===== src/rtl/forwarding_hazard_unit.sv =====
// Operand forwarding select and hazard-stall unit. Resolves ID source operands against
// in-flight producers (EXE and the later stages), raises load-use or stall-only hazards, and tracks stall statistics.
`ifndef REG_FILE_ADDR_LEN
`define REG_FILE_ADDR_LEN 5
`endif

module forwarding_hazard_unit #(
  parameter int unsigned NUM_SRC        = 3,
  parameter int unsigned NUM_FWD_STAGES = 2,
  parameter int unsigned ADDR_W         = `REG_FILE_ADDR_LEN,
  parameter int unsigned CNT_W          = 16,
  localparam int unsigned SEL_W = ($clog2(NUM_FWD_STAGES + 1) > 1) ? $clog2(NUM_FWD_STAGES + 1) : 1,
  localparam int unsigned STG_N = (NUM_FWD_STAGES > 1) ? NUM_FWD_STAGES - 1 : 1
) (
  input  logic                       clk,
  input  logic                       rst,
  input  logic [NUM_SRC*ADDR_W-1:0]  id_src,
  input  logic [NUM_SRC-1:0]         id_src_used,
  input  logic                       id_valid,
  input  logic [ADDR_W-1:0]          exe_dest,
  input  logic                       exe_wb_en,
  input  logic                       exe_mem_r_en,
  input  logic [STG_N*ADDR_W-1:0]    stg_dest,
  input  logic [STG_N-1:0]           stg_wb_en,
  input  logic                       fwd_en,
  input  logic                       flush,
  output logic [NUM_SRC*SEL_W-1:0]   exe_sel,
  output logic                       hazard_stall,
  output logic                       stall_event,
  output logic [CNT_W-1:0]           stall_count
);

  typedef enum logic {RUN = 1'b0, STALL = 1'b1} state_e;

  state_e                      state_q, state_d;
  logic [NUM_SRC*SEL_W-1:0]    exe_sel_q, exe_sel_d;
  logic                        stall_event_q, stall_event_d;
  logic [CNT_W-1:0]            stall_count_q, stall_count_d;

  logic [ADDR_W-1:0]           prod_dest [NUM_FWD_STAGES];
  logic [NUM_FWD_STAGES-1:0]   prod_we;
  logic [NUM_SRC*SEL_W-1:0]    sel_c;
  logic                        any_exe_c;
  logic                        any_prod_c;
  logic                        hazard_c;

  // Producer table: position 0 is EXE, position k is stg entry k-1.
  always_comb begin
    prod_dest[0] = exe_dest;
    prod_we[0]   = exe_wb_en;
    for (int k = 1; k < int'(NUM_FWD_STAGES); k++) begin
      prod_dest[k] = stg_dest[(k-1)*int'(ADDR_W) +: ADDR_W];
      prod_we[k]   = stg_wb_en[k-1];
    end
  end

  // Scan producers oldest-to-youngest so the nearest match overwrites farther ones.
  always_comb begin
    logic [ADDR_W-1:0] src;
    sel_c      = '0;
    any_exe_c  = 1'b0;
    any_prod_c = 1'b0;
    src        = '0;
    for (int i = 0; i < int'(NUM_SRC); i++) begin
      src = id_src[i*int'(ADDR_W) +: ADDR_W];
      for (int p = int'(NUM_FWD_STAGES) - 1; p >= 0; p--) begin
        if (id_src_used[i] && (src != '0) && prod_we[p] && (src == prod_dest[p])) begin
          sel_c[i*int'(SEL_W) +: SEL_W] = SEL_W'(p + 1);
          any_prod_c = 1'b1;
          if (p == 0) any_exe_c = 1'b1;
        end
      end
    end
  end

  always_comb begin
    hazard_c = 1'b0;
    if (!rst && !flush && id_valid) begin
      if (fwd_en) hazard_c = exe_wb_en && exe_mem_r_en && any_exe_c;
      else        hazard_c = any_prod_c;
    end
  end

  // Next-state, select and statistics logic.
  always_comb begin
    state_d       = state_q;
    exe_sel_d     = '0;
    stall_event_d = 1'b0;
    stall_count_d = stall_count_q;
    if (id_valid && !hazard_c && !flush && fwd_en) exe_sel_d = sel_c;
    case (state_q)
      RUN: begin
        if (hazard_c) begin
          state_d       = STALL;
          stall_event_d = 1'b1;
        end
      end
      STALL: begin
        if (!hazard_c) state_d = RUN;
      end
      default: state_d = RUN;
    endcase
    if (hazard_c && (stall_count_q != '1)) stall_count_d = stall_count_q + CNT_W'(1);
  end

  always_ff @(posedge clk) begin
    if (rst) begin
      state_q       <= RUN;
      exe_sel_q     <= '0;
      stall_event_q <= 1'b0;
      stall_count_q <= '0;
    end else begin
      state_q       <= state_d;
      exe_sel_q     <= exe_sel_d;
      stall_event_q <= stall_event_d;
      stall_count_q <= stall_count_d;
    end
  end

  assign exe_sel      = exe_sel_q;
  assign hazard_stall = hazard_c;
  assign stall_event  = stall_event_q;
  assign stall_count  = stall_count_q;

endmodule


===== config.mk =====
export PLATFORM = ihp-sg13g2
export DESIGN_NAME = forwarding_hazard_unit
export DESIGN_NICKNAME = d
export VERILOG_FILES = /design/src/rtl/forwarding_hazard_unit.sv
export SDC_FILE = /design/constraint.sdc
export NUM_CORES = 1
export LEC_CHECK = 0
export BUFFER_PORTS_ARGS = -buffer_cell sg13g2_buf_2
export CORE_UTILIZATION = 57
export DETAILED_ROUTE_END_ITERATION = 16
export PLACE_DENSITY = 0.87
export SLEW_MARGIN = 10
export SYNTH_ARGS = -nofsm -noshare
export SYNTH_HDL_FRONTEND = slang
export SYNTH_SLANG_ARGS = --single-unit

===== constraint.sdc =====
create_clock -name clk -period 4 [get_ports clk]
set_clock_uncertainty 0.1 [all_clocks]
set_input_delay 0.8 -clock clk [delete_from_list [all_inputs] [get_ports clk]]
set_output_delay 0.8 -clock clk [all_outputs]
set_load 0.05 [all_outputs]

Word-level counts from Yosys, hierarchy flattened --
Index checks and enable logic that the tools add are counted.
Word-level totals: flip-flop bits (word level) 24, input port bits 36, output and inout bits 24, word-level logic and storage cells 68
Cells by class: add/sub/neg operators 1, equal/unequal tests 7, multiplexer cells 18, bitwise gates (word level) 1, reduce and logical (&&, ||, !) cells 34
Operators by type and width (number):
- == test 5 bit | 6
- logical AND 1 bit | 23
- adder 16 x 1 -> 16 bit, second input constant | 1
- != test 16 bit, second input constant | 1
- 2-to-1 mux 1 bit | 15
- nonzero test 5 bit | 3
- OR reduction 3 bit | 3
- 2-to-1 mux 2 bit | 3
- OR reduction 2 bit | 2
- zero test 1 bit | 3
- NOT 1 bit | 1

Logic depth before layout (Yosys ltp) --
Gate-level depths: netlist of the first run.
depth after elaboration 18, depth in mapped cells 8, depth with buffers taken out 6

Worst setup path before layout of the first run --
No wires, ideal clock.
path kind input to output, from input port id_src[12], to output port hazard_stall, data arrival time 1.701 ns, data required time 3.100 ns, slack 1.399 ns, stages on the path 6, path buffers 1, cell sequence or4_1 -> o21ai_1 -> or3_1 -> buf_4 -> a21o_1 -> nand2_1
Between the ends: cells in the longest elaborated chain, start to end 8, elaborated cells between the ends (all ways) 14, those cells by class 2 x eq/ne; 5 x mux; 7 x reduce/logical
RTL lines:
- from (decl) | RTL line 17 | input logic [NUM_SRC*ADDR_W-1:0] id_src,
- nonzero test 5 bit | RTL line 67 | if (id_src_used[i] && (src != '0) && prod_we[p] && (src == prod_dest[p])) begin
- logical AND 1 bit (3 in a row) | RTL line 67
- 2-to-1 mux 1 bit | RTL line 67
- 2-to-1 mux 1 bit / logical AND 1 bit (equally long branches) | RTL line 67, 79
- 2-to-1 mux 1 bit * | RTL line 79 | if (fwd_en) hazard_c = exe_wb_en && exe_mem_r_en && any_exe_c;
- 2-to-1 mux 1 bit * | RTL line 78 | if (!rst && !flush && id_valid) begin
- to (decl) | RTL line 28 | output logic hazard_stall,
Every way passes the cells marked *; elsewhere a longest branch is shown, timed or not.

Final worst setup path of the first run --
from input port id_src[7], to output port hazard_stall
Between the ends: cells in the longest elaborated chain, start to end 10, elaborated cells between the ends (all ways) 17, those cells by class 2 x eq/ne; 8 x mux; 7 x reduce/logical
RTL lines (RTL line):
- nonzero test 5 bit | 67
- logical AND 1 bit (3 in a row) | 67
- 2-to-1 mux 1 bit (4 in a row) | 67
- 2-to-1 mux 1 bit * | 79
- 2-to-1 mux 1 bit * | 78
Marks and branches as above.

==> results of run 1 <==
[layout by cell type (no fill, tap or decap), drive strengths merged, types with 3 or more instances in the layout]
| cell type | n |
|---|---|
| or3 | 4 |
| mux2 | 12 |
| and3 | 3 |
| xor2 | 16 |
| dfrbpq | 24 |
| a21o | 4 |
| a21oi | 10 |
| nand2 | 23 |
| nor2 | 16 |
| tiehi | 24 |
| and2 | 11 |
| a221oi | 7 |
| nor4 | 9 |
| inv | 10 |
| nor2b | 12 |
| buf | 70 |
| or2 | 4 |
| o21ai | 12 |
| xnor2 | 10 |
| nand4 | 8 |
| nor3 | 5 |
[critical path, delay by kind of cell]
family | cells | cell delay, ps
AO/OA/AOI/OAI | 3 | 590
AND/OR/NAND/NOR | 2 | 320
buffers and inverters | 2 | 230
[state kept, by name, indices dropped and copies added (netlist names)]
signal,flops
stall_event,1
exe_sel,6
stall_count,16
state_q,1
[kinds of logic after synthesis]
logic type	after synthesis
other	1
XOR/XNOR	26
AO/OA/AOI/OAI	35
flip-flops	24
buffers and inverters	16
AND/OR/NAND/NOR	101
multiplexers	12
[Yosys cell counts (all sizes together)]
cell type,instances
dfrbpq,24
tiehi,1
and4,1
o21ai,12
inv,10
nand3,2
nand2b,2
xnor2,10
or4,1
or3,4
a22oi,2
buf,6
a21o,4
nor3,5
nor2,16
a221oi,7
nor2b,12
nor4,9
and3,3
nand4,8
mux2,12
and2,11
or2,4
nand2,23
xor2,16
a21oi,10
[worst paths after layout]
| check | slack, ps | cells past startpoint | endpoint |
|---|---|---|---|
| worst min register to register | 140 | 1 | stall_event |
| worst max-delay path | 1160 | 7 | hazard_stall |
| worst max register to register | 2280 | 6 | stall_count[5] |
| worst min-delay path | 140 | 1 | stall_event |
[layout make-up]
type,instances,area [sq um]
Sequential cell,24,1180
Inverter,10,54.4
Tie cell,24,174
Clock buffer,5,72.6
Timing Repair Buffer,65,579
Multi-Input combinational cell,174,1950
Fill cell,272,1380
[layer usage]
metal,vias up,GRT usage [%],wire (um)
Metal1,920,-,-
Metal2,748,20.8,3900
Metal3,30,12.2,2900
Metal4,0,0.236,130
Metal5,-,0,0
[power by group]
part / internal (mW) / switching [mW]
combinational: 0.0233 / 0.0327
clock: 0.0461 / 0.0522
sequential: 0.324 / 0.0000528
==> results.json, run 1 <==
{
  "fin_setup_tns_ps": 0,
  "startpoint": "id_src[7]",
  "synth_top_area_share_pct": 36.2,
  "ys_ff_latch": 24,
  "route.detailed.drc": 0,
  "finalCriticalPeriod_ps": 2840,
  "cts_hold_buf": 0,
  "rsz0062_at_grt": "false",
  "cts_tree": "done",
  "ys_seq_area_share_pct": 36.2,
  "synth_compound_area_share_pct": 11.5,
  "drive_gt1_share_pct": 23.2,
  "period_share_pct": 71.0,
  "track_usage_pct": 8.04,
  "max-cap-violations": 0,
  "yosys.area.top_type": "dfrbpq_1",
  "hpwl_mm": 5.85,
  "drt-initial-drc-count": 98,
  "min_path_type": "reg -> reg",
  "grt_antenna_before_repair": 0,
  "vias_per_cell": 5.62,
  "final-max-slew-violation-count": 0,
  "muxShareOfSynthArea_pct": 6.70,
  "slew-limit-headroom_pct": 87.7,
  "setup_ws_ps": 1160,
  "die_y_um": 111,
  "worstMarginPinSlew_ps": 309,
  "postCtsResizedCells": 0,
  "post-route-util_pct": 74.4,
  "p_total_mw": 0.478,
  "place_area_sq_mm": 0.00393,
  "cts_buffers": 5,
  "cts_setup_buffers": 0,
  "crit_top_cell": "buf_2",
  "drt-total-wl_mm": 6.92,
  "dr_total_vias": 1698,
  "synth-xor-area-share_pct": 11.6,
  "clk_latency_ps": 200,
  "cpMaxStageDelayCell": "nor4_2",
  "ir_drop_mv": 0.990,
  "die_w_um": 111,
  "io_buffers": 59,
  "cpPeakStageDelay_ps": 240,
  "synth.area.top_cells": "dfrbpq_1 36%, xor2_1 7.1%, mux2_1 6.7%",
  "crit_fanout": 5,
  "grt_max_degree": 9,
  "taps": 0,
  "fmax_mhz": 352,
  "crit_chain": "buf_2, nor4_2, a221oi_1, a22oi_1, a21o_1, nand2_1, buf_2",
  "r2r-start": "stall_count[2]",
  "yosysUniqueCellTypes": 28,
  "powerDensity_mw_per_mm2": 119,
  "grt_pass1_vias": 1769,
  "io-pin-count": 60,
  "syn_area_sq_mm": 0.00325,
  "place_ws_ps": 1190,
  "dieArea_sq_mm": 0.0122,
  "whs_ps": 141,
  "initial_core_util_pct": 60.4,
  "leakage_nw": 104,
  "place_congestion": 0.503,
  "cts_buffer_depth": 2,
  "core_sq_mm": 0.00538,
  "start_kind": "primary input",
  "dpl.cell_count": 297,
  "finalNetCount": 340,
  "timing.critical_path.to_type": "output pin",
  "diodes": 0,
  "overflow": 0,
  "drv_fanout": 0,
  "ant_nets": 0,
  "setup_viol": 0,
  "first_pass_iters": 4,
  "path_class": "in -> out",
  "h-tree-depth": 2,
  "hold_viol_final": 0,
  "final_area_sq_mm": 0.00400,
  "row_count": 19,
  "hp-start": "state_q",
  "area_growth_pct": 23.2,
  "wire_per_inst_um": 22.9,
  "synth_comb_area_leader": "simple AND/OR/NAND/NOR gates",
  "syn_area_per_cell_sq_um": 15.1,
  "synth_cells": 215,
  "clock-sinks": 24,
  "arrival_ps": 1940,
  "final_cells": 302,
  "cts-root-buf": "buf_4",
  "grt_pass1_wl_mm": 11.1,
  "status": "finished clean",
  "path_clk_slew_ps": 50,
  "synthSimpleGateAreaFrac_pct": 30.1,
  "crit_required_ps": 3100,
  "yosysWarnings": 1
}
Power figures use the tool's default switching activity.
==> inputs of run 2 (changes only) <==
--- a/config.mk
+++ b/config.mk
@@ -5,10 +5,11 @@
 export SDC_FILE = /design/constraint.sdc
 export NUM_CORES = 1
 export LEC_CHECK = 0
+export ABC_AREA = 1
 export BUFFER_PORTS_ARGS = -buffer_cell sg13g2_buf_2
-export CORE_UTILIZATION = 57
+export CORE_UTILIZATION = 53
 export DETAILED_ROUTE_END_ITERATION = 16
-export PLACE_DENSITY = 0.87
+export PLACE_DENSITY = 0.82
 export SLEW_MARGIN = 10
 export SYNTH_ARGS = -nofsm -noshare
 export SYNTH_HDL_FRONTEND = slang
==> constraint.sdc (replaced) <==
create_clock -name clk -period 2.7 [get_ports clk]
set_clock_uncertainty 0.1 [all_clocks]
set_input_delay 0.54 -clock clk [delete_from_list [all_inputs] [get_ports clk]]
set_output_delay 0.54 -clock clk [all_outputs]
set_load 0.05 [all_outputs]
==> run 2 against run 1 <==
Net effect:
- synthesized cell count grew 5.1%
- setup slack got worse by 830 ps
- cell count up 4.0%
- total power is 45% higher
- critical path depth is 2 higher
- clock power increased by 41%
- utilization decreased by 5.0 points
- routed wire length down 11%
- area after synthesis fell by 6.3%
- clock-buffer cell count unchanged
==> results.json, run 2 <==
{
  "diodes": 0,
  "start_kind": "primary input",
  "cts_tree": "done",
  "cts-root-buf": "buf_4",
  "synthSimpleGateAreaFrac_pct": 31.9,
  "worstRegToRegCells": 11,
  "slew-limit-headroom_pct": 86.7,
  "drt-initial-drc-count": 57,
  "io_buffers": 59,
  "cts_hold_buf": 0,
  "io-pin-count": 60,
  "syn_area_per_cell_sq_um": 13.5,
  "die_y_um": 111,
  "ys.flop_type": "dfrbpq_1",
  "synth_cells": 226,
  "h-tree-depth": 2,
  "path_class": "in -> out",
  "whs_ps": 136,
  "vias_per_cell": 5.11,
  "grt_pass1_vias": 1701,
  "largest_register_ffs": 16,
  "drive_gt1_share_pct": 22.3,
  "cpMaxStageDelayCell": "a21oi_1",
  "cpPeakStageDelay_ps": 270,
  "final_cell_mix": "60 x buf_2, 34 x inv_1, 29 x nand2_1, 24 x dfrbpq_1, 24 x tiehi",
  "hpwl_mm": 5.20,
  "clk_latency_ps": 190,
  "ant_nets": 0,
  "holdPathStages": 1,
  "synth_top_area_share_pct": 38.6,
  "arrival_ps": 1730,
  "drt-total-wl_mm": 6.14,
  "synth_common_cells": "34 x inv_1, 29 x nand2_1, 24 x dfrbpq_1, 23 x nand3_1, 23 x nor2_1",
  "postCtsResizedCells": 0,
  "synth_compound_area_share_pct": 6.56,
  "worstMarginPinSlew_ps": 334,
  "core_sq_mm": 0.00541,
  "grt_pass1_wl_mm": 9.70,
  "r2r-start": "stall_count[1]",
  "drv_fanout": 0,
  "setup_viol": 0,
  "layout_commonest_cell": "buf_2",
  "route.detailed.drc": 0,
  "grt_antenna_before_repair": 0,
  "synth-xor-area-share_pct": 13.3,
  "startpoint": "exe_dest[1]",
  "reg2reg_slack_ps": 450,
  "crit_fanout": 7,
  "timing.critical_path.to_type": "output pin",
  "synth_comb_area_leader": "simple AND/OR/NAND/NOR gates",
  "muxShareOfSynthArea_pct": 0,
  "crit_required_ps": 2060,
  "cts_buffer_depth": 2,
  "grt_max_degree": 9,
  "yosysMostFrequentCell": "inv_1",
  "max-cap-violations": 0,
  "syn_area_sq_mm": 0.00304,
  "fmax_mhz": 422,
  "area_growth_pct": 23.5,
  "taps": 0,
  "hp-start": "state_q",
  "place_congestion": 0.548,
  "status": "finished clean",
  "finalNetCount": 352,
  "overflow": 0,
  "leakage_nw": 118,
  "dieArea_sq_mm": 0.0123,
  "dr_total_vias": 1606,
  "yosys.area.top_type": "dfrbpq_1",
  "wire_per_inst_um": 19.5,
  "yosysWarnings": 1,
  "ys_ff_latch": 24,
  "row_count": 19,
  "crit_chain": "buf_2, xnor2_1, nand2_1, nor3_1, nand3_1, nand3_1, nand2_1, a21oi_1, buf_2",
  "synth.area.top_cells": "dfrbpq_1 39%, xor2_1 9.5%, nand2_1 6.9%",
  "fin_setup_tns_ps": 0,
  "ys_seq_area_share_pct": 38.6,
  "hold_viol_final": 0,
  "cts_buffers": 5,
  "cts_setup_buffers": 0,
  "finalCriticalPeriod_ps": 2370,
  "ir_drop_mv": 1.41,
  "powerDensity_mw_per_mm2": 185,
  "path_clk_slew_ps": 40,
  "yosysUniqueCellTypes": 24,
  "initial_core_util_pct": 56.3,
  "post-route-util_pct": 69.5,
  "die_w_um": 111,
  "first_pass_iters": 4,
  "period_share_pct": 87.8,
  "clock-sinks": 24,
  "rsz0062_at_grt": "false",
  "p_total_mw": 0.694,
  "min_path_type": "reg -> reg",
  "final-max-slew-violation-count": 0,
  "track_usage_pct": 7.04
}
run 2: changes by cell type in the layout (fill, tap and decap cells not counted), sizes merged, moves of 8 or more:
cell / previous run / this run
nor4: 9 / 0
mux2: 12 / 0
nand3: 2 / 23
nor2: 16 / 24
and2: 11 / 1
a21oi: 10 / 18
nor3: 5 / 22
inv: 10 / 34
o21ai: 12 / 2
run 2: cells by family (layout without fill, tap and decap cells):
logic type	after synthesis	count (layout)
and+or+nand+nor	114	114
other	1	24
AOI/OAI and AO/OA	21	21
buffers and inverters	38	103
xor gates and xnor gates	28	28
DFF	24	24
run 2: per-stage QoR:
stage	cells	setup slack [ps]	cell area (sq um)
finish	314	330	3760
global placement	309	400	3690
CTS	314	356	3760
floorplan	249	737	3210
global route	314	221	3760
detailed placement	309	377	3690
run 2: worst paths after layout:
| kind | to |
|---|---|
| worst max-delay path | hazard_stall |
| worst min register to register | stall_event |
| worst min-delay path | stall_event |
| worst max register to register | stall_count[6] |
run 2: worst max-delay path: cells and delay by family:
family                    cells  cell delay (ps)
and+or+nand+nor               5              510
buffers and inverters         2              310
xor gates and xnor gates      1              100
AOI/OAI and AO/OA             1              270
run 2: per-layer routing:
metal	part of all wire (%)	track usage [%]	wire length (um)	up-vias
Metal1	-	-	-	900
Metal2	56	17.9	3410	680
Metal3	43	11.2	2620	26
Metal4	1.7	0	107	0
Metal5	0	0	0	-
run 2: area by class of cell:
type	instances	area (sq um)
Sequential cell	24	1180
Timing Repair Buffer	64	573
Multi-Input combinational cell	163	1580
Clock buffer	5	72.6
Fill cell	288	1650
Tie cell	24	174
Inverter	34	185
run 2: where the power goes:
part	total [mW]	internal, mW	switching (mW)
combinational	0.0744	0.0348	0.0395
clock	0.139	0.0682	0.0711
sequential	0.480	0.480	0.000115
total	0.694	0.583	0.111
==> inputs of run 3 (changes only) <==
--- a/config.mk
+++ b/config.mk
@@ -5,11 +5,10 @@
 export SDC_FILE = /design/constraint.sdc
 export NUM_CORES = 1
 export LEC_CHECK = 0
-export ABC_AREA = 1
 export BUFFER_PORTS_ARGS = -buffer_cell sg13g2_buf_2
 export CORE_UTILIZATION = 53
 export DETAILED_ROUTE_END_ITERATION = 16
-export PLACE_DENSITY = 0.82
+export PLACE_DENSITY = 0.81
 export SLEW_MARGIN = 10
 export SYNTH_ARGS = -nofsm -noshare
 export SYNTH_HDL_FRONTEND = slang
==> run 3 against run 2 <==
Net effect:
- global-route usage up 0.77 points
- critical path depth decreased by 2
- largest cell class unchanged
- highest routed layer unchanged
- register-to-register slack better by 510 ps
- critical endpoint unchanged
==> results.json, run 3 (synthesized netlist as in run 1, its figures left out) <==
{
  "row_count": 20,
  "globalRoutemetal3Util_pct": 11.9,
  "clkPwrFrac_pct": 19.9,
  "n_fill_cell": 302,
  "leakage_nw": 134,
  "final_cells": 302,
  "cts_setup_buffers": 0,
  "clk_latency_ps": 190,
  "period_share_pct": 83.0,
  "hp-start": "state_q",
  "wire_per_inst_um": 23.1,
  "grt_antenna_before_repair": 0,
  "drt-initial-drc-count": 70,
  "seqCellArea_sq_mm": 0.00118,
  "overflow": 0,
  "diodes": 0,
  "grt_max_degree": 9,
  "wl_metal3_mm": 2.96,
  "max-cap-violations": 0,
  "start_kind": "primary input",
  "clock-sinks": 24,
  "min_path_type": "reg -> reg",
  "p_switching_mw": 0.119,
  "initial_core_util_pct": 55.3,
  "layout_commonest_cell": "buf_2",
  "startpoint": "id_src[2]",
  "dpl.cell_count": 297,
  "path_clk_slew_ps": 50,
  "track_usage_pct": 7.82,
  "die_y_um": 113,
  "drv_fanout": 0,
  "finalNetCount": 340,
  "final-max-slew-violation-count": 0,
  "status": "finished clean",
  "grtUsagemetal2_pct": 20.1,
  "ant_nets": 0,
  "fin_setup_tns_ps": 0,
  "intPower_mw": 0.583,
  "place_ws_ps": 459,
  "slew-limit-headroom_pct": 86.5,
  "comb_power_share_pct": 11.7,
  "final_cell_mix": "59 x buf_2, 24 x dfrbpq_1, 24 x tiehi, 23 x nand2_1",
  "crit_required_ps": 2060,
  "cts_buffers": 5,
  "taps": 0,
  "vias_per_cell": 5.87,
  "place_congestion": 0.488,
  "grt_busiest_layer": "Metal2",
  "cts-root-buf": "buf_4",
  "io_buffers": 59,
  "crit_fanout": 5,
  "postCtsResizedCells": 0,
  "setup_viol": 0,
  "grt_pass1_vias": 1840,
  "worstMarginPinSlew_ps": 339,
  "hold_viol_final": 0,
  "largest_register_ffs": 16,
  "ir_drop_mv": 1.78,
  "metal4_usage_pct": 0.303,
  "io-pin-count": 60,
  "drive_gt1_share_pct": 23.2,
  "p_seq_share_pct": 68.4,
  "r2r-start": "stall_count[3]",
  "dieArea_sq_mm": 0.0128,
  "core_sq_mm": 0.00588,
  "cts_hold_buf": 0,
  "path_class": "in -> out",
  "route.detailed.drc": 0,
  "wl_metal4_um": 254,
  "wl_metal2_mm": 3.75,
  "cts_buffer_depth": 2,
  "area_growth_pct": 23.2,
  "first_pass_iters": 4,
  "timing.critical_path.to_type": "output pin",
  "fmax_mhz": 446,
  "powerDensity_mw_per_mm2": 175,
  "multi_input_area_sq_mm": 0.00195,
  "arrival_ps": 1600,
  "grt_pass1_wl_mm": 11.2,
  "setup_ws_ps": 459,
  "rsz0062_at_grt": "false",
  "drt-total-wl_mm": 6.96,
  "dr_total_vias": 1774,
  "die_w_um": 113,
  "sw_frac_of_total_pct": 17.0,
  "h-tree-depth": 2,
  "cts_tree": "done",
  "hpwl_mm": 5.94,
  "finalCriticalPeriod_ps": 2240
}
-- run 3: cell count changes in the layout (fill, tap and decap cells not counted), sizes merged, moves of 8 or more --
cell | before | now
inv | 34 | 10
nand3 | 23 | 2
nor3 | 22 | 5
mux2 | 0 | 12
and2 | 1 | 11
o21ai | 2 | 12
nor4 | 0 | 9
a21oi | 18 | 10
nor2 | 24 | 16
-- run 3: area by class of cell --
class                      instances  area share (%)
clock buffer                       5            1.81
inverter                          10            1.36
multi-input combinational        174            48.6
sequential                        24            29.4
tie                               24            4.35
timing repair buffer              65            14.5
-- run 3: power groups by stage --
stage / registers [mW] / clock network (mW) / logic (mW)
finish: 0.480 / 0.140 / 0.0823
global route: 0.479 / 0.157 / 0.0895
CTS: 0.480 / 0.144 / 0.0801
detailed placement: 0.486 / 0 / 0.0798
global placement: 0.486 / 0 / 0.0775
floorplan: 0.486 / 0 / 0.0418
-- run 3: per-stage QoR --
| stage | util, % | hold WS (ps) | cell area [sq um] | total power, mW |
|---|---|---|---|---|
| floorplan | - | 114 | 3420 | 0.528 |
| global placement | 66.9 | 126 | 3930 | 0.564 |
| detailed placement | 66.9 | 121 | 3930 | 0.566 |
| CTS | 68.1 | 141 | 4000 | 0.704 |
| global route | 68.1 | 155 | 4000 | 0.726 |
| finish | 68.1 | 137 | 4000 | 0.702 |
-- run 3: critical path: stages --
cell and delay, ps:
buf_2 80, nor4_2 180, a221oi_1 160, a22oi_1 220, a21o_1 190, nand2_1 80, buf_2 150
-- run 3: final timing paths --
check / depth (start not counted) / slack, ps / endpoint
setup / recovery: 7 / 460 / hazard_stall
hold / removal: 1 / 140 / stall_event
setup reg to reg: 6 / 960 / stall_count[2]
hold reg to reg: 1 / 140 / stall_event
-- run 3: layer usage --
layer	vias to the layer above	part of all wire, %
Metal1	922	-
Metal2	808	54
Metal3	44	43
Metal4	0	3.6
Metal5	-	0
